==> src/rtl/car_motion_ctrl.sv <==
// Turns filtered Bluetooth command codes into H-bridge pins and a soft-start PWM enable,
// with a coast dead-time before any direction reversal and a latched route select.
module car_motion_ctrl #(
  parameter int PWM_PERIOD   = 1000,
  parameter int DUTY_MAX     = 800,
  parameter int RAMP_STEP    = 8,
  parameter int DEADTIME_CYC = 500000,
  parameter int STABLE_CYC   = 1000
) (
  input  logic       inclk,
  input  logic       rst_n,
  input  logic [2:0] c_s,
  output logic       in1,
  output logic       in2,
  output logic       in3,
  output logic       in4,
  output logic       pwm_l,
  output logic       pwm_r,
  output logic [1:0] route_sel,
  output logic       busy
);

  // CW must hold PWM_PERIOD-1 and DUTY_MAX (DUTY_MAX <= PWM_PERIOD).
  localparam int CW = (PWM_PERIOD > 1) ? $clog2(PWM_PERIOD + 1) : 1;
  localparam int DW = (DEADTIME_CYC > 1) ? $clog2(DEADTIME_CYC) : 1;
  localparam int SW = (STABLE_CYC > 1) ? $clog2(STABLE_CYC) : 1;

  localparam logic [CW-1:0] PWM_LAST  = CW'(PWM_PERIOD - 1);
  localparam logic [CW-1:0] DUTY_TOP  = CW'(DUTY_MAX);
  localparam logic [DW-1:0] DEAD_LAST = DW'(DEADTIME_CYC - 1);
  localparam logic [SW-1:0] STAB_LAST = SW'(STABLE_CYC - 1);

  // Pin patterns are {in1, in2, in3, in4}; left side is in1/in2, right side in3/in4.
  localparam logic [3:0] P_STOP  = 4'b0000;
  localparam logic [3:0] P_FWD   = 4'b1010;
  localparam logic [3:0] P_REV   = 4'b0101;
  localparam logic [3:0] P_LEFT  = 4'b0110;
  localparam logic [3:0] P_RIGHT = 4'b1001;

  typedef enum logic [1:0] {
    IDLE = 2'd0,
    RUN  = 2'd1,
    DEAD = 2'd2
  } state_e;

  logic [2:0]    meta_q, sync_q;
  logic [2:0]    cand_q, cand_d;
  logic [SW-1:0] stab_q, stab_d;
  logic [2:0]    acc_q, acc_d;
  logic [3:0]    tgt_q, tgt_d;
  logic [1:0]    route_q, route_d;

  state_e        state_q, state_d;
  logic [3:0]    dir_q, dir_d;
  logic [CW-1:0] duty_q, duty_d;
  logic [DW-1:0] dead_q, dead_d;
  logic [CW-1:0] pwm_cnt_q, pwm_cnt_d;

  logic [3:0]    pins_q, pins_d;
  logic          pwm_q, pwm_d;
  logic          busy_q, busy_d;

  logic          pwm_wrap;
  logic [31:0]   duty_sum;
  logic [CW-1:0] duty_ramp;

  always_ff @(posedge inclk or negedge rst_n) begin
    if (!rst_n) begin
      meta_q    <= '0;
      sync_q    <= '0;
      cand_q    <= '0;
      stab_q    <= '0;
      acc_q     <= '0;
      tgt_q     <= P_STOP;
      route_q   <= '0;
      state_q   <= IDLE;
      dir_q     <= P_STOP;
      duty_q    <= '0;
      dead_q    <= '0;
      pwm_cnt_q <= '0;
      pins_q    <= '0;
      pwm_q     <= 1'b0;
      busy_q    <= 1'b0;
    end else begin
      meta_q    <= c_s;
      sync_q    <= meta_q;
      cand_q    <= cand_d;
      stab_q    <= stab_d;
      acc_q     <= acc_d;
      tgt_q     <= tgt_d;
      route_q   <= route_d;
      state_q   <= state_d;
      dir_q     <= dir_d;
      duty_q    <= duty_d;
      dead_q    <= dead_d;
      pwm_cnt_q <= pwm_cnt_d;
      pins_q    <= pins_d;
      pwm_q     <= pwm_d;
      busy_q    <= busy_d;
    end
  end

  // Acceptance uses the next count so a steady code lands exactly STABLE_CYC cycles after sync.
  always_comb begin
    cand_d  = cand_q;
    stab_d  = stab_q;
    acc_d   = acc_q;
    tgt_d   = tgt_q;
    route_d = route_q;
    if (sync_q != cand_q) begin
      cand_d = sync_q;
      stab_d = '0;
    end else if (stab_q != STAB_LAST) begin
      stab_d = stab_q + 1'b1;
    end
    if ((stab_d == STAB_LAST) && (cand_d != acc_q)) begin
      acc_d = cand_d;
      case (cand_d)
        3'b001:  route_d = 2'b01;
        3'b010:  route_d = 2'b10;
        3'b011:  tgt_d   = P_FWD;
        3'b100:  tgt_d   = P_REV;
        3'b101:  tgt_d   = P_LEFT;
        3'b110:  tgt_d   = P_RIGHT;
        default: tgt_d   = P_STOP;
      endcase
    end
  end

  assign pwm_wrap  = (pwm_cnt_q == PWM_LAST);
  assign pwm_cnt_d = pwm_wrap ? '0 : pwm_cnt_q + 1'b1;

  // Sum in 32 bits so the ramp saturates instead of wrapping.
  assign duty_sum  = 32'(duty_q) + 32'(RAMP_STEP);
  assign duty_ramp = (duty_sum >= 32'(DUTY_MAX)) ? DUTY_TOP : CW'(duty_sum);

  always_comb begin
    state_d = state_q;
    dir_d   = dir_q;
    duty_d  = duty_q;
    dead_d  = dead_q;
    case (state_q)
      IDLE: begin
        dir_d  = P_STOP;
        duty_d = '0;
        if (tgt_q != P_STOP) begin
          state_d = RUN;
          dir_d   = tgt_q;
        end
      end
      RUN: begin
        if (tgt_q != dir_q) begin
          state_d = DEAD;
          dir_d   = P_STOP;
          duty_d  = '0;
          dead_d  = '0;
        end else if (pwm_wrap) begin
          duty_d = duty_ramp;
        end
      end
      DEAD: begin
        duty_d = '0;
        if (dead_q == DEAD_LAST) begin
          if (tgt_q == P_STOP) begin
            state_d = IDLE;
          end else begin
            state_d = RUN;
            dir_d   = tgt_q;
          end
        end else begin
          dead_d = dead_q + 1'b1;
        end
      end
      default: begin
        state_d = IDLE;
        dir_d   = P_STOP;
        duty_d  = '0;
      end
    endcase
  end

  always_comb begin
    pins_d = dir_q;
    pwm_d  = (pwm_cnt_q < duty_q);
    busy_d = (state_q == DEAD);
  end

  assign {in1, in2, in3, in4} = pins_q;
  assign pwm_l     = pwm_q;
  assign pwm_r     = pwm_q;
  assign route_sel = route_q;
  assign busy      = busy_q;

endmodule

==> config.mk <==
export PLATFORM = asap7
export DESIGN_NAME = car_motion_ctrl
export DESIGN_NICKNAME = d
export VERILOG_FILES = /design/src/rtl/car_motion_ctrl.sv
export SDC_FILE = /design/constraint.sdc
export NUM_CORES = 1
export LEC_CHECK = 0
export CAP_MARGIN = 20
export CELL_PAD_IN_SITES_DETAIL_PLACEMENT = 1
export CELL_PAD_IN_SITES_GLOBAL_PLACEMENT = 1
export CORE_UTILIZATION = 36
export CORNER = BC
export CTS_CLUSTER_DIAMETER = 20
export CTS_CLUSTER_SIZE = 28
export DETAILED_ROUTE_END_ITERATION = 10
export DONT_BUFFER_PORTS = 1
export PLACE_DENSITY = 0.63
export SYNTH_ARGS = -nofsm -noshare
export SYNTH_HDL_FRONTEND = slang
export SYNTH_SLANG_ARGS = --single-unit
==> constraint.sdc <==
# times in ps, capacitances in fF
create_clock -name inclk -period 270 [get_ports inclk]
set_input_delay 40.5 -clock inclk [delete_from_list [all_inputs] [get_ports inclk]]
set_output_delay 40.5 -clock inclk [all_outputs]
set_load 0.5 [all_outputs]
==> asap7_excerpts/config.mk <==
# Some lines of asap7/config.mk
# A value set with ?= is a default, which the design's own settings replace.
export DONT_USE_CELLS          = *x1p*_ASAP7* *xp*_ASAP7*
export DONT_USE_CELLS          += SDF* ICG*
export IO_PLACER_H             ?= M4
export IO_PLACER_V             ?= M5
export MIN_ROUTING_LAYER       ?= M2
export MIN_CLK_ROUTING_LAYER   ?= M4
export MAX_ROUTING_LAYER       ?= M7
==> asap7_excerpts/tech.lef <==
# Some lines of asap7/lef/asap7_tech_1x_201209.lef
LAYER M2
  TYPE ROUTING ;
  DIRECTION HORIZONTAL ;
  WIDTH 0.018 ;
  PITCH 0.045 0.036 ;
END M2
LAYER M3
  TYPE ROUTING ;
  DIRECTION VERTICAL ;
  PITCH 0.036 ;
  WIDTH 0.018 ;
END M3
LAYER M4
  TYPE ROUTING ;
  DIRECTION HORIZONTAL ;
  PITCH 0.048 ;
  WIDTH 0.024 ;
END M4
LAYER M5
  TYPE ROUTING ;
  DIRECTION VERTICAL ;
  PITCH 0.048 ;
  WIDTH 0.024 ;
END M5
LAYER M6
  TYPE ROUTING ;
  DIRECTION HORIZONTAL ;
  PITCH 0.064 ;
  WIDTH 0.032 ;
END M6
LAYER M7
  TYPE ROUTING ;
  DIRECTION VERTICAL ;
  PITCH 0.064 ;
  WIDTH 0.032 ;
  TYPE ROUTING ;
  DIRECTION VERTICAL ;
END M7
# Some lines of asap7/lef/asap7sc7p5t_28_R_1x_220121a.lef
SITE asap7sc7p5t
  CLASS CORE ;
  SIZE 0.054 BY 0.270 ;
END asap7sc7p5t
==> asap7_excerpts/setRC.tcl <==
# Some lines of asap7/setRC.tcl
# Resistance in kohm and capacitance in fF, per um of wire. Final timing uses extracted values instead.
set_layer_rc -layer M2 -resistance 4.62311E-02 -capacitance 1.84542E-01
set_layer_rc -layer M3 -resistance 3.63251E-02 -capacitance 1.53955E-01
set_layer_rc -layer M4 -resistance 2.03083E-02 -capacitance 1.89434E-01
set_layer_rc -layer M5 -resistance 1.93005E-02 -capacitance 1.71593E-01
set_layer_rc -layer M6 -resistance 1.18619E-02 -capacitance 1.76146E-01
set_layer_rc -layer M7 -resistance 1.25311E-02 -capacitance 1.47030E-01
set_wire_rc -signal -resistance 3.23151E-02 -capacitance 1.73323E-01
set_wire_rc -clock -resistance 5.13971E-02 -capacitance 1.44549E-01
==> asap7_excerpts/cells.lib <==
/* Parts of the Liberty data used for synthesis and timing (excerpt, values as in the source). It
   holds, for a selection of cell families, the type with the most total area after synthesis (run
   1). Some cells of the worst setup path after layout (run 1) are included. Delay tables are given
   for some arcs of that path. Where several tables fit an arc's edges, the slowest sets its delay;
   tables that set no delay on this path are left out. Further tables are examples, with their first
   few index points only. All files have the units and conditions of the first. Everything else is
   left out. */
/* asap7/lib/NLDM/asap7sc7p5t_INVBUF_RVT_FF_nldm_220122.lib.gz */
library (asap7sc7p5t_INVBUF_RVT_FF_nldm_211120) {
  delay_model : table_lookup;
  capacitive_load_unit (1,ff);
  leakage_power_unit : "1pW";
  time_unit : "1ps";
  voltage_unit : "1V";
  input_threshold_pct_fall : 50;
  input_threshold_pct_rise : 50;
  nom_temperature : 0;
  nom_voltage : 0.77;
  output_threshold_pct_fall : 50;
  output_threshold_pct_rise : 50;
  slew_lower_threshold_pct_fall : 10;
  slew_lower_threshold_pct_rise : 10;
  slew_upper_threshold_pct_fall : 90;
  slew_upper_threshold_pct_rise : 90;
  operating_conditions (PVT_0P77V_0C) {
    process : 1;
    temperature : 0;
    voltage : 0.77;
  }
  power_lut_template (power_template_7x7_x1) {
    variable_1 : input_transition_time;
    variable_2 : total_output_net_capacitance;
  }
  cell (INVx1_ASAP7_75t_R) {
    area : 0.04374;
    leakage_power () {
      value : 32.6162;
    }
    pin (Y) {
      direction : output;
      function : "!A";
      internal_power () {
        related_pin : "A";
        rise_power (power_template_7x7_x1) {
          index_1 ("5, 10, 20");
          index_2 ("0.72, 1.44, 2.88");
          values ( \
            "0.156114, 0.160783, 0.164614", \
            "0.150311, 0.153121, 0.155965", \
            "0.152338, 0.153436, 0.154352" \
          );
        }
      }
    }
    pin (A) {
      direction : input;
      capacitance : 0.683716;
    }
  }
}
/* asap7/lib/NLDM/asap7sc7p5t_SIMPLE_RVT_FF_nldm_211120.lib.gz */
library (asap7sc7p5t_SIMPLE_RVT_FF_nldm_250407) {
  lu_table_template (delay_template_7x7) {
    variable_1 : input_net_transition;
    variable_2 : total_output_net_capacitance;
  }
  cell (OR5x1_ASAP7_75t_R) {
    area : 0.11664;
    pin (Y) {
      direction : output;
      function : "(A) + (B) + (C) + (D) + (E)";
      timing () {
        related_pin : "B";
        timing_sense : positive_unate;
        timing_type : combinational;
        cell_fall (delay_template_7x7) {
          index_1 ("5, 10, 20, 40, 80, 160, 320");
          index_2 ("0.72, 1.44, 2.88, 5.76, 11.52, 23.04, 46.08");
          values ( \
            "27.619, 30.7983, 35.9428, 44.4365, 59.1657, 86.4458, 139.865", \
            "28.5754, 31.7457, 36.8997, 45.3924, 60.125, 87.4072, 140.828", \
            "30.6456, 33.8186, 38.9584, 47.469, 62.2066, 89.4968, 142.914", \
            "34.6986, 37.9151, 43.0967, 51.6327, 66.4131, 93.7311, 147.138", \
            "40.9411, 44.2135, 49.5397, 58.2588, 73.3213, 100.796, 154.209", \
            "51.028, 54.4637, 59.9284, 68.7626, 83.8118, 111.597, 165.28", \
            "67.393, 71.1619, 77.0051, 86.16, 101.471, 129.184, 182.915" \
          );
        }
      }
    }
    pin (A) {
      direction : input;
      capacitance : 0.56734;
    }
    pin (B) {
      direction : input;
      capacitance : 0.522478;
    }
    pin (C) {
      direction : input;
      capacitance : 0.520474;
    }
    pin (D) {
      direction : input;
      capacitance : 0.52088;
    }
    pin (E) {
      direction : input;
      capacitance : 0.561649;
    }
  }
  cell (XNOR2x2_ASAP7_75t_R) {
    area : 0.16038;
    cell_leakage_power : 154.365;
    leakage_power () {
      value : 154.365;
    }
    pin (Y) {
      direction : output;
      function : "(A * B) + (!A * !B)";
      timing () {
        related_pin : "B";
        timing_sense : positive_unate;
        timing_type : combinational;
        when : "A";
        cell_fall (delay_template_7x7) {
          index_1 ("5, 10, 20, 40, 80, 160, 320");
          index_2 ("1.44, 2.88, 5.76, 11.52, 23.04, 46.08, 92.16");
          values ( \
            "18.5556, 21.1323, 25.3791, 32.741, 46.4499, 73.3183, 126.796", \
            "19.6256, 22.1997, 26.4508, 33.8155, 47.5385, 74.4036, 127.917", \
            "21.7624, 24.3224, 28.5867, 35.9604, 49.671, 76.5394, 130.043", \
            "25.3359, 27.9874, 32.3153, 39.7537, 53.5082, 80.3912, 133.878", \
            "30.6542, 33.412, 37.9114, 45.5117, 59.3799, 86.2842, 139.796", \
            "38.554, 41.5482, 46.2848, 54.0755, 68.0214, 95.04, 148.613", \
            "50.3182, 53.627, 58.7544, 66.9824, 81.3142, 108.373, 161.947" \
          );
        }
      }
    }
    pin (A) {
      direction : input;
      capacitance : 1.08224;
    }
    pin (B) {
      direction : input;
      capacitance : 1.01434;
    }
  }
}
/* asap7/lib/NLDM/asap7sc7p5t_SEQ_RVT_FF_nldm_220123.lib */
library (asap7sc7p5t_SEQ_RVT_FF_nldm_220123) {
  lu_table_template (delay_template_7x7) {
    variable_1 : input_net_transition;
    variable_2 : total_output_net_capacitance;
  }
  power_lut_template (passive_power_template_7x1) {
    variable_1 : input_transition_time;
  }
  cell (DFFASRHQNx1_ASAP7_75t_R) {
    area : 0.37908;
    leakage_power () {
      value : 190.671;
    }
    pin (QN) {
      direction : output;
      function : "IQN";
      timing () {
        related_pin : "CLK";
        timing_sense : non_unate;
        timing_type : rising_edge;
        cell_fall (delay_template_7x7) {
          index_1 ("5, 10, 20, 40, 80, 160, 320");
          index_2 ("0.72, 1.44, 2.88, 5.76, 11.52, 23.04, 46.08");
          values ( \
            "36.5224, 40.4407, 46.7566, 56.3899, 71.9257, 99.6584, 153.253", \
            "38.0546, 41.9779, 48.2945, 57.9249, 73.4601, 101.169, 154.744", \
            "40.8568, 44.7739, 51.0991, 60.73, 76.2625, 103.966, 157.508", \
            "45.0069, 48.9207, 55.2367, 64.8754, 80.4174, 108.155, 161.747", \
            "50.5199, 54.4289, 60.7485, 70.3828, 85.9414, 113.695, 167.257", \
            "57.7569, 61.6462, 67.9493, 77.5765, 93.1119, 120.851, 174.49", \
            "66.8251, 70.6945, 76.9778, 86.5942, 102.135, 129.85, 183.41" \
          );
        }
      }
    }
    pin (CLK) {
      direction : input;
      capacitance : 0.503152;
      internal_power () {
        when : "(!D * !RESETN * !SETN * !QN)";
        rise_power (passive_power_template_7x1) {
          index_1 ("5, 10");
          values ( \
            "0.3345, 0.32966" \
          );
        }
      }
    }
    pin (D) {
      direction : input;
      capacitance : 0.623429;
    }
    pin (RESETN) {
      direction : input;
      capacitance : 0.802909;
    }
    pin (SETN) {
      direction : input;
      capacitance : 1.16446;
    }
    ff (IQN,IQNN) {
      clear : "!SETN";
      clocked_on : "CLK";
      next_state : "!D";
      preset : "!RESETN";
    }
  }
}
Cells and area after synthesis (run 1), for the excerpt's cell types
- instances and area (library cell ; count ; area of all instances (sq um)):
    DFFASRHQNx1 ; 76 ; 28.810
    INVx1 ; 57 ; 2.493
    XNOR2x2 ; 15 ; 2.406
    OR5x1 ; 9 ; 1.050
    other types (36) ; 247 ; 25.719
    all cells ; 404 ; 60.478

Worst setup path after layout (run 1), arc by arc
With extracted wires. A load is pins plus wire; the timer also models wire resistance, so a delay can differ from the table's value at that load.
- kind: flip-flop to flip-flop
- clock arrival at the launching flip-flop: 47.4 ps
- arcs (library cell ; timing arc ; transitions ; wire delay to the input (ps) ; input transition (ps) ; fanout ; output load (fF) ; arc delay (ps)):
    DFFASRHQNx1 ; CLK->QN ; rise->fall ; 0.0 ; 17.3 ; 3 ; 2.16 ; 47.1
    OR5x1 ; D->Y ; fall->fall ; 0.1 ; 23.5 ; 7 ; 7.22 ; 54.1
    XNOR2x2 ; B->Y ; fall->fall ; 1.0 ; 45.9 ; 1 ; 0.61 ; 24.6
    OR2x2 ; B->Y ; fall->fall ; 0.0 ; 7.1 ; 3 ; 2.40 ; 18.4
    OR5x1 ; B->Y ; fall->fall ; 0.2 ; 11.0 ; 8 ; 8.61 ; 52.0
    NOR2x2 ; A->Y ; fall->rise ; 1.6 ; 53.6 ; 5 ; 5.46 ; 20.4
    AO211x2 ; A1->Y ; rise->rise ; 0.7 ; 29.6 ; 1 ; 0.66 ; 25.9
- data arrival time: 293.6 ps
- data required time: 304.3 ps
- setup slack: 10.6 ps

==> results.sh, run 1 <==
export IMPL_status="finished clean"
export IMPL_startpoint="stab_q[1]$_DFF_PN0_"
export IMPL_crit_path_start_kind="register"
export IMPL_grt_pass1_vias=3832
export IMPL_crit_arrival_ps=294
export IMPL_cts_root_buffer="BUFx4"
export IMPL_fin_skew_ps=3.61
export IMPL_grt_max_degree=77
export IMPL_grtUsageTotal=0.0626
export IMPL_drive_gt1_frac=0.270
export IMPL_max_freq_mhz=3860
export IMPL_synth_area_um2=60.5
export IMPL_grt_pass1_wl_um=1840
export IMPL_fin_nets=505
export IMPL_irDropWorstVdd_mv=2.98
export IMPL_ioPinCount=14
export IMPL_yosysTopAreaCellShare=0.476
export IMPL_diodes=0
export IMPL_start_util=0.369
export IMPL_cts_tree="built"
export IMPL_p_per_area_nw_per_um2=8420
export IMPL_syn_to_final_growth_pct=13.9
export IMPL_endpoint_kind="register"
export IMPL_n_fill_cell=999
export IMPL_wl_per_cell_um=1.84
export IMPL_core_um2=164
export IMPL_holdWs_ps=2.93
export IMPL_dpl_hpwl_um=765
export IMPL_cts_made_buffers=9
export IMPL_yosys_warnings=1
export IMPL_clock_sinks=76
export IMPL_layout_common_cells="DFFASRHQNx1 (76), TIEHIx1 (76), INVx1 (57)"
export IMPL_fin_setup_tns_ps=0
export IMPL_clk_insertion_delay_late_ps=49
export IMPL_hold_path_class="in -> reg"
export IMPL_critical_path_max_fanout=8
export IMPL_drtIter0Drc=122
export IMPL_hp_start="c_s[1]"
export IMPL_die_x_um=15.0
export IMPL_period_minus_slack_ps=259
export IMPL_p_leak_nw=33.0
export IMPL_ys_ff_latch=76
export IMPL_setup_viol=0
export IMPL_worst_slew_pin_slew_ps=142
export IMPL_maxSlewHeadroom=0.556
export IMPL_yosysSeqAreaShare=0.476
export IMPL_drc=0
export IMPL_die_h_um=15.0
export IMPL_wirelength_um=1100
export IMPL_die_area_um2=224
export IMPL_cap_viol_max_count=0
export IMPL_cp_required_ps=304
export IMPL_timing_final_hold_violations=0
export IMPL_detail_route_antenna_nets=0
export IMPL_synth_avg_cell_area_um2=0.150
export IMPL_synthCells=404
export IMPL_firstDrtPassIters=3
export IMPL_cts_buffer_depth=2
export IMPL_htree_levels=3
export IMPL_clk_pin_slew_ps=17
export IMPL_gp_congestion=0.523
export IMPL_via_per_inst=6.57
export IMPL_gr_total_overflow=0
export IMPL_synth_distinct_cells=40
export IMPL_portBuffers=0
export IMPL_worst_setup_path_type="reg -> reg"
export IMPL_row_count=47
export IMPL_period_share=0.961
export IMPL_synthTopCellsByArea="DFFASRHQNx1 (48%), INVx1 (4.1%), XNOR2x2 (4.0%)"
export IMPL_synth_largest_area_cell="DFFASRHQNx1"
export IMPL_rsz0062_at_grt="no"
export IMPL_drv_slew=0
export IMPL_r2r_slack_ps=11
export IMPL_rr_startpoint="stab_q[1]$_DFF_PN0_"
export IMPL_via_count=3931
## final timing paths
kind,end,depth (start not counted)
max reg2reg,tgt_q[0]$_DFFE_PN0P_,6
min reg2reg,sync_q[2]$_DFF_PN0_,1
min,meta_q[1]$_DFF_PN0_,2
min in group asynchronous,stab_q[2]$_DFF_PN0_,2
max in group asynchronous,meta_q[2]$_DFF_PN0_,2
max,tgt_q[0]$_DFFE_PN0P_,6
## cell usage after synthesis
cell and instances:
OA211x2 6, OR3x1 26, BUFx5 1, NOR2x2 1
BUFx4f 2, NOR2x1 11, BUFx6f 3, AO221x1 1
INVx1 57, OAI21x1 16, DFFASRHQNx1 76, AO21x1 16
OA31x2 1, XOR2x2 7, AOI22x1 2, AOI21x1 15
AO31x2 1, XNOR2x2 15, OA222x2 1, AO22x1 1
AND3x1 15, BUFx2 10, NAND2x1 13, OR5x1 9
NOR3x1 3, AND4x1 7, OR2x2 7, AO211x2 4
AND2x2 24, BUFx3 1, AND5x1 6, OR4x2 1
OR4x1 16, AND4x2 3, AOI211x1 1, INVx2 3
AO32x1 1, OA21x2 18, MAJx2 2, TIEHIx1 1
## through the flow
stage          total power, mW  utilization  worst slack (ps)  std cells  cell area [um^2]
2_1_floorplan            0.290            -              15.3        479              63.8
6_report                 0.580        0.421              10.6        598              68.9
5_1_grt                  0.600        0.421              4.93        598              68.9
3_3_place_gp             0.292        0.406              17.2        574              66.5
3_5_place_dp             0.292        0.406              14.9        574              66.5
4_1_cts                  0.585        0.420              11.7        597              68.8
## logic make-up after synthesis
group	after synthesis	synth area share
AND/OR/NAND/NOR	142	0.225
AO/OA/AOI/OAI	84	0.165
buffers and inverters	77	0.0706
flip-flops	76	0.476
XOR/XNOR	22	0.0583
adder cells (fa/ha/maj)	2	0.00434
other	1	0.000723
## registers in the layout, indices dropped and copies added (netlist names), 4 cells and up
register and count:
dead_q 19, dir_q 4, duty_q 7, pins_q 4, pwm_cnt_q 10, stab_q 10
tgt_q 4
## cell type report
class / count / area, um^2 / share of cell area
multi-input cells: 250 / 27.4 / 0.397
well taps: 94 / 2.74 / 0.0398
tie cells: 76 / 3.32 / 0.0483
clock inverters: 3 / 0.248 / 0.00360
inverters: 60 / 2.67 / 0.0387
repair buffers: 27 / 2.33 / 0.0339
flip-flops and latches: 76 / 28.8 / 0.418
clock buffers: 12 / 1.40 / 0.0203
## repair_timing
item / 4_1_cts / 5_1_grt
endpoints found under the hold margin: 79 / 6
hold buffers: 8 / 1
setup buffers: 0 / 0
## worst max-delay path, stage by stage (launching register included)
cell	delay, ps
DFFASRHQNx1	47
OR5x1	54
XNOR2x2	25
OR2x2	18
OR5x1	52
NOR2x2	20
AO211x2	26
## power breakdown
group,switching [mW],internal (mW)
Clock,0.151,0.132
Combinational,0.0314,0.0139
Sequential,0.00190,0.249
Total,0.184,0.396
## metal layers
layer / wire [um] / vias up / track usage
M6: 0 / 0 / 0
M2: 477 / 2301 / 0.144
M5: 23 / 0 / 0.0213
M4: 40 / 19 / 0.0159
M1: - / 1504 / -
M7: 0 / - / 0
M3: 558 / 107 / 0.125
(Power assumes the default switching activity.)
==> run 2, diff against run 1 <==
--- a/config.mk
+++ b/config.mk
@@ -5,6 +5,7 @@
 export SDC_FILE = /design/constraint.sdc
 export NUM_CORES = 1
 export LEC_CHECK = 0
+export ABC_AREA = 1
 export CAP_MARGIN = 20
 export CELL_PAD_IN_SITES_DETAIL_PLACEMENT = 1
 export CELL_PAD_IN_SITES_GLOBAL_PLACEMENT = 1
==> results.sh, run 2 <==
export IMPL_status="finished clean"
export IMPL_grt_pass1_wl_um=1810
export IMPL_dpl_hpwl_um=808
export IMPL_synthTopCellsByCount="DFFASRHQNx1 (76), INVx1 (76), NAND2x1 (53), NOR2x1 (48), AO21x1 (24)"
export IMPL_rsz0062_at_grt="no"
export IMPL_endpoint_kind="register"
export IMPL_worst_slew_pin_slew_ps=98.7
export IMPL_synth_avg_cell_area_um2=0.143
export IMPL_cp_required_ps=304
export IMPL_die_area_um2=239
export IMPL_via_count=3964
export IMPL_synth_comb_area_leader="simple AND/OR/NAND/NOR gates"
export IMPL_irDropWorstVdd_mv=2.73
export IMPL_cap_viol_max_count=0
export IMPL_grt_max_degree=77
export IMPL_clk_insertion_delay_late_ps=47
export IMPL_wirelength_um=1080
export IMPL_cts_root_buffer="BUFx4"
export IMPL_synthAdderAreaFrac=0.00201
export IMPL_crit_path_start_kind="register"
export IMPL_critPathTopFamily="simple AND/OR/NAND/NOR gates"
export IMPL_cts_made_buffers=9
export IMPL_start_util=0.369
export IMPL_crit_cells=10
export IMPL_yosys_warnings=1
export IMPL_drive_gt1_frac=0.218
export IMPL_largest_reg_flops=19
export IMPL_cts_tree="built"
export IMPL_top_register="dead_q"
export IMPL_cts_buffer_depth=2
export IMPL_synth_area_um2=65.3
export IMPL_diodes=0
export IMPL_total_power_mw=0.590
export IMPL_maxSlewHeadroom=0.692
export IMPL_wl_per_cell_um=1.65
export IMPL_cp_slowest_cell="DFFASRHQNx1"
export IMPL_syn_to_final_growth_pct=13.1
export IMPL_crit_chain="NOR2x2, NAND2x2, NOR2x2, NAND3x1, OR2x2, AND2x4, NAND2x1, NOR2x2, NAND2x1, AOI21x1"
export IMPL_period_minus_slack_ps=249
export IMPL_wl_m2_um=460
export IMPL_yosysSeqAreaShare=0.441
export IMPL_drtIter0Drc=88
export IMPL_row_count=49
export IMPL_yosys_area_share_xor_xnor=0.0743
export IMPL_layout_common_cells="INVx1 (76), DFFASRHQNx1 (76), TIEHIx1 (76)"
export IMPL_seqCellArea_um2=28.8
export IMPL_clock_sinks=76
export IMPL_drv_slew=0
export IMPL_top_layer="M5"
export IMPL_p_per_area_nw_per_um2=7980
export IMPL_yosys_area_share_simple=0.272
export IMPL_detail_route_antenna_nets=0
export IMPL_clk_pin_slew_ps=19
export IMPL_synth_ff_type="DFFASRHQNx1"
export IMPL_cp_slowest_stage_delay_ps=53
export IMPL_synthTopCellsByArea="DFFASRHQNx1 (44%), NAND2x1 (7.1%), NOR2x1 (6.4%)"
export IMPL_synth_largest_area_cell="DFFASRHQNx1"
export IMPL_ioPinCount=14
export IMPL_r2r_cells=10
export IMPL_htree_levels=3
export IMPL_timing_final_hold_violations=0
export IMPL_p_leak_nw=35.8
export IMPL_post_cts_setup_buffers=0
export IMPL_multiInputGateArea_um2=31.9
export IMPL_async_flop_share=1.00
export IMPL_cp_common_cell="NOR2x2"
export IMPL_fin_skew_ps=2.77
export IMPL_yosysTopAreaCellShare=0.441
export IMPL_wl_m3_um=562
export IMPL_crit_arrival_ps=282
export IMPL_ctsHoldBuffers=7
export IMPL_grt_pass1_vias=3843
export IMPL_max_freq_mhz=4020
export IMPL_gp_congestion=0.536
export IMPL_drc=0
export IMPL_critPathBufInv=0
export IMPL_worst_setup_path_type="reg -> reg"
export IMPL_synth_distinct_cells=34
export IMPL_largestRegisters="dead_q x19, pwm_cnt_q x10, stab_q x10"
export IMPL_critical_path_max_fanout=11
export IMPL_die_x_um=15.5
export IMPL_gr_total_overflow=0
export IMPL_n_fill_cell=1080
export IMPL_dr_wl_m4_um=38
export IMPL_core_um2=177
export IMPL_fin_setup_tns_ps=0
export IMPL_die_h_um=15.5
export IMPL_setup_viol=0
export IMPL_ys_ff_latch=76
export IMPL_firstDrtPassIters=3
export IMPL_via_per_inst=6.02
export IMPL_period_share=0.920
export IMPL_grtUsageTotal=0.0578
export IMPL_portBuffers=0
export IMPL_fin_nets=560
export IMPL_synth_compound_area_frac=0.140
export IMPL_hold_path_class="in -> async"
export IMPL_synthCells=458
run 2: cell types whose count changed in the layout (fill, tap and decap cells not counted), moves of 12 or more:
cell	delta
INVx1	+19
NAND2x1	+40
NOR2x1	+37
OR3x1	-24
OR4x1	-16
XOR2x2	+12
run 2: cell type report:
| cell class | count | share of cell area |
|---|---|---|
| clock buffer | 13 | 0.0199 |
| clock inverter | 3 | 0.00316 |
| inverter | 80 | 0.0482 |
| multi-input combinational | 292 | 0.432 |
| sequential | 76 | 0.390 |
| tap | 98 | 0.0387 |
| tie | 76 | 0.0450 |
| timing repair buffer | 20 | 0.0229 |
run 2: per-layer routing:
layer	up-vias	global-route usage
M7	-	0
M2	2303	0.134
M5	0	0.0195
M4	20	0.0135
M3	86	0.116
M6	0	0
M1	1555	-
run 2: path summary, 6_finish.rpt:
check                      slack [ps]                     end           startpoint
setup reg to reg                   21    tgt_q[1]$_DFFE_PN0P_  stab_q[1]$_DFF_PN0_
hold reg to reg                    32     sync_q[0]$_DFF_PN0_  meta_q[0]$_DFF_PN0_
setup / recovery                   21    tgt_q[1]$_DFFE_PN0P_  stab_q[1]$_DFF_PN0_
min in group inclk                 14     meta_q[0]$_DFF_PN0_               c_s[0]
hold / removal                      9  dead_q[15]$_DFFE_PN0P_                rst_n
max in group asynchronous         229     stab_q[6]$_DFF_PN0_                rst_n
run 2: power breakdown:
group          total, mW  switching [mW]  leakage [nW]  internal [mW]
Sequential         0.252         0.00249          7.83          0.249
Clock              0.290           0.153          1.32          0.136
Combinational     0.0485          0.0358          26.6         0.0126
Total              0.590           0.191          35.8          0.398
run 2: kinds of logic after synthesis:
family                     count (synthesis)
AOI/OAI and AO/OA                         84
xor gates and xnor gates                  30
adders and majority gates                  1
buffers and inverters                     89
DFF                                       76
other                                      1
and+or+nand+nor                          177
run 2: through the flow:
step / hold slack, ps / utilization / cells / area, um^2 / worst slack, ps
after global placement: 30.6 / 0.402 / 631 / 71.3 / 28.2
final: 8.91 / 0.417 / 658 / 73.9 / 21.5
after CTS: 0.0614 / 0.415 / 654 / 73.6 / 21.2
after floorplan: 23.6 / - / 533 / 68.6 / 39.2
after detailed placement: 29.7 / 0.402 / 631 / 71.3 / 24.0
after global routing: 8.99 / 0.417 / 658 / 73.9 / 9.64
run 2: worst register-to-register path: stages (launching register included):
cell and delay (ps):
DFFASRHQNx1 53, NOR2x2 24, NAND2x2 17, NOR2x2 14
NAND3x1 25, OR2x2 21, AND2x4 14, NAND2x1 9
NOR2x2 29, NAND2x1 18, AOI21x1 12
==> run 3, diff against run 2 <==
--- a/config.mk
+++ b/config.mk
@@ -16,6 +16,7 @@
 export DETAILED_ROUTE_END_ITERATION = 10
 export DONT_BUFFER_PORTS = 1
 export PLACE_DENSITY = 0.63
+export REMOVE_ABC_BUFFERS = 1
 export SYNTH_ARGS = -nofsm -noshare
 export SYNTH_HDL_FRONTEND = slang
 export SYNTH_SLANG_ARGS = --single-unit
==> results.sh, run 3 (synthesized netlist as in run 2, its figures left out) <==
export IMPL_wl_m3_um=552
export IMPL_fin_setup_tns_ps=0
export IMPL_endpoint_kind="register"
export IMPL_irDropWorstVdd_mv=3.14
export IMPL_cap_viol_max_count=0
export IMPL_dr_wl_m4_um=34
export IMPL_post_cts_setup_buffers=0
export IMPL_cp_common_cell="NAND2x1"
export IMPL_drive_gt1_frac=0.216
export IMPL_die_area_um2=239
export IMPL_ctsHoldBuffers=10
export IMPL_die_h_um=15.5
export IMPL_top_register="dead_q"
export IMPL_period_minus_slack_ps=249
export IMPL_maxSlewHeadroom=0.519
export IMPL_grt_pass1_vias=3831
export IMPL_cp_slowest_cell="DFFASRHQNx1"
export IMPL_cp_slowest_stage_delay_ps=51
export IMPL_wl_per_cell_um=1.64
export IMPL_grt_pass1_wl_um=1810
export IMPL_crit_chain="NOR2x1, NAND3x2, NOR2x1, NAND2x1, NAND2x1, NAND2x2, NOR2x2, NAND2x2, NOR2x2, NAND2x1, AOI21x1"
export IMPL_cp_required_ps=312
export IMPL_worst_setup_path_type="reg -> reg"
export IMPL_utilization=0.417
export IMPL_p_per_area_nw_per_um2=8280
export IMPL_gr_total_overflow=0
export IMPL_hold_path_class="in -> async"
export IMPL_critPathBufInv=0
export IMPL_largest_reg_flops=19
export IMPL_firstDrtPassIters=3
export IMPL_cts_tree="built"
export IMPL_timing_final_hold_violations=0
export IMPL_largestRegisters="dead_q x19, pwm_cnt_q x10, stab_q x10"
export IMPL_row_count=49
export IMPL_crit_arrival_ps=291
export IMPL_startpoint="stab_q[3]$_DFF_PN0_"
export IMPL_cts_made_buffers=9
export IMPL_start_util=0.369
export IMPL_drv_slew=0
export IMPL_period_share=0.921
export IMPL_wl_m2_um=464
export IMPL_grt_max_degree=77
export IMPL_portBuffers=0
export IMPL_clock_sinks=76
export IMPL_grtUsageTotal=0.0580
export IMPL_n_fill_cell=1086
export IMPL_dpl_hpwl_um=802
export IMPL_detail_route_antenna_nets=0
export IMPL_clk_pin_slew_ps=18
export IMPL_fin_skew_ps=2.82
export IMPL_via_count=3893
export IMPL_p_leak_nw=35.8
export IMPL_drtIter0Drc=66
export IMPL_fin_ws_ps=21.2
export IMPL_layout_common_cells="INVx1 (76), DFFASRHQNx1 (76), TIEHIx1 (76)"
export IMPL_cts_root_buffer="BUFx4"
export IMPL_gp_congestion=0.536
export IMPL_core_um2=177
export IMPL_critical_path_max_fanout=11
export IMPL_clk_insertion_delay_late_ps=48
export IMPL_syn_to_final_growth_pct=13.2
export IMPL_rr_startpoint="stab_q[3]$_DFF_PN0_"
export IMPL_fin_nets=559
export IMPL_preCtsSetupSlack_ps=23.7
export IMPL_wirelength_um=1080
export IMPL_critPathTopFamily="simple AND/OR/NAND/NOR gates"
export IMPL_ioPinCount=14
export IMPL_crit_path_start_kind="register"
export IMPL_worst_slew_pin_slew_ps=154
export IMPL_max_freq_mhz=4020
export IMPL_drc=0
export IMPL_die_x_um=15.5
export IMPL_via_per_inst=5.93
export IMPL_status="finished clean"
export IMPL_rsz0062_at_grt="no"
export IMPL_diodes=0
export IMPL_htree_levels=3
export IMPL_cts_buffer_depth=2
export IMPL_setup_viol=0
[run 3: changes by cell type in the layout (fill, tap and decap cells not counted)]
cell	delta
BUFx12	+1
BUFx3	-1
INVx5	+1
INVx4	-1
INVx3	-1
[run 3: metal layers]
metal | vias to the layer above | share of wire | track usage
M7 | - | 0 | 0
M2 | 2244 | 0.43 | 0.133
M6 | 0 | 0 | 0
M3 | 76 | 0.51 | 0.117
M5 | 0 | 0.023 | 0.0198
M1 | 1552 | - | -
M4 | 21 | 0.032 | 0.0135
[run 3: worst paths after layout]
kind	slack (ps)	endpoint	cells past startpoint
setup / recovery	21	tgt_q[1]$_DFFE_PN0P_	11
hold / removal	6	dead_q[13]$_DFFE_PN0P_	2
setup reg to reg	21	tgt_q[1]$_DFFE_PN0P_	11
hold reg to reg	30	sync_q[0]$_DFF_PN0_	1
max in group asynchronous	215	pwm_cnt_q[7]$_DFF_PN0_	2
min in group inclk	14	meta_q[2]$_DFF_PN0_	3
[run 3: where the power goes]
group	internal, mW	leakage [nW]	switching [mW]
combinational	0.0126	26.5	0.0356
sequential	0.249	7.83	0.00250
clock	0.160	1.51	0.152
[run 3: through the flow]
stage	hold WS, ps	area [um^2]	total power, mW	instances
3_5_place_dp	29.7	71.2	0.295	630
2_1_floorplan	23.6	67.6	0.291	524
4_1_cts	0.542	73.9	0.620	656
6_report	5.51	73.9	0.612	657
5_1_grt	8.86	73.9	0.635	657
3_3_place_gp	30.6	71.2	0.295	630
[run 3: final cells by class]
type | count | area, um^2 | area share
repair buffers | 19 | 1.60 | 0.0217
flip-flops and latches | 76 | 28.8 | 0.390
well taps | 98 | 2.86 | 0.0386
inverters | 80 | 3.56 | 0.0481
tie cells | 76 | 3.32 | 0.0450
clock inverters | 2 | 0.175 | 0.00237
clock buffers | 14 | 1.71 | 0.0231
multi-input cells | 292 | 31.9 | 0.432
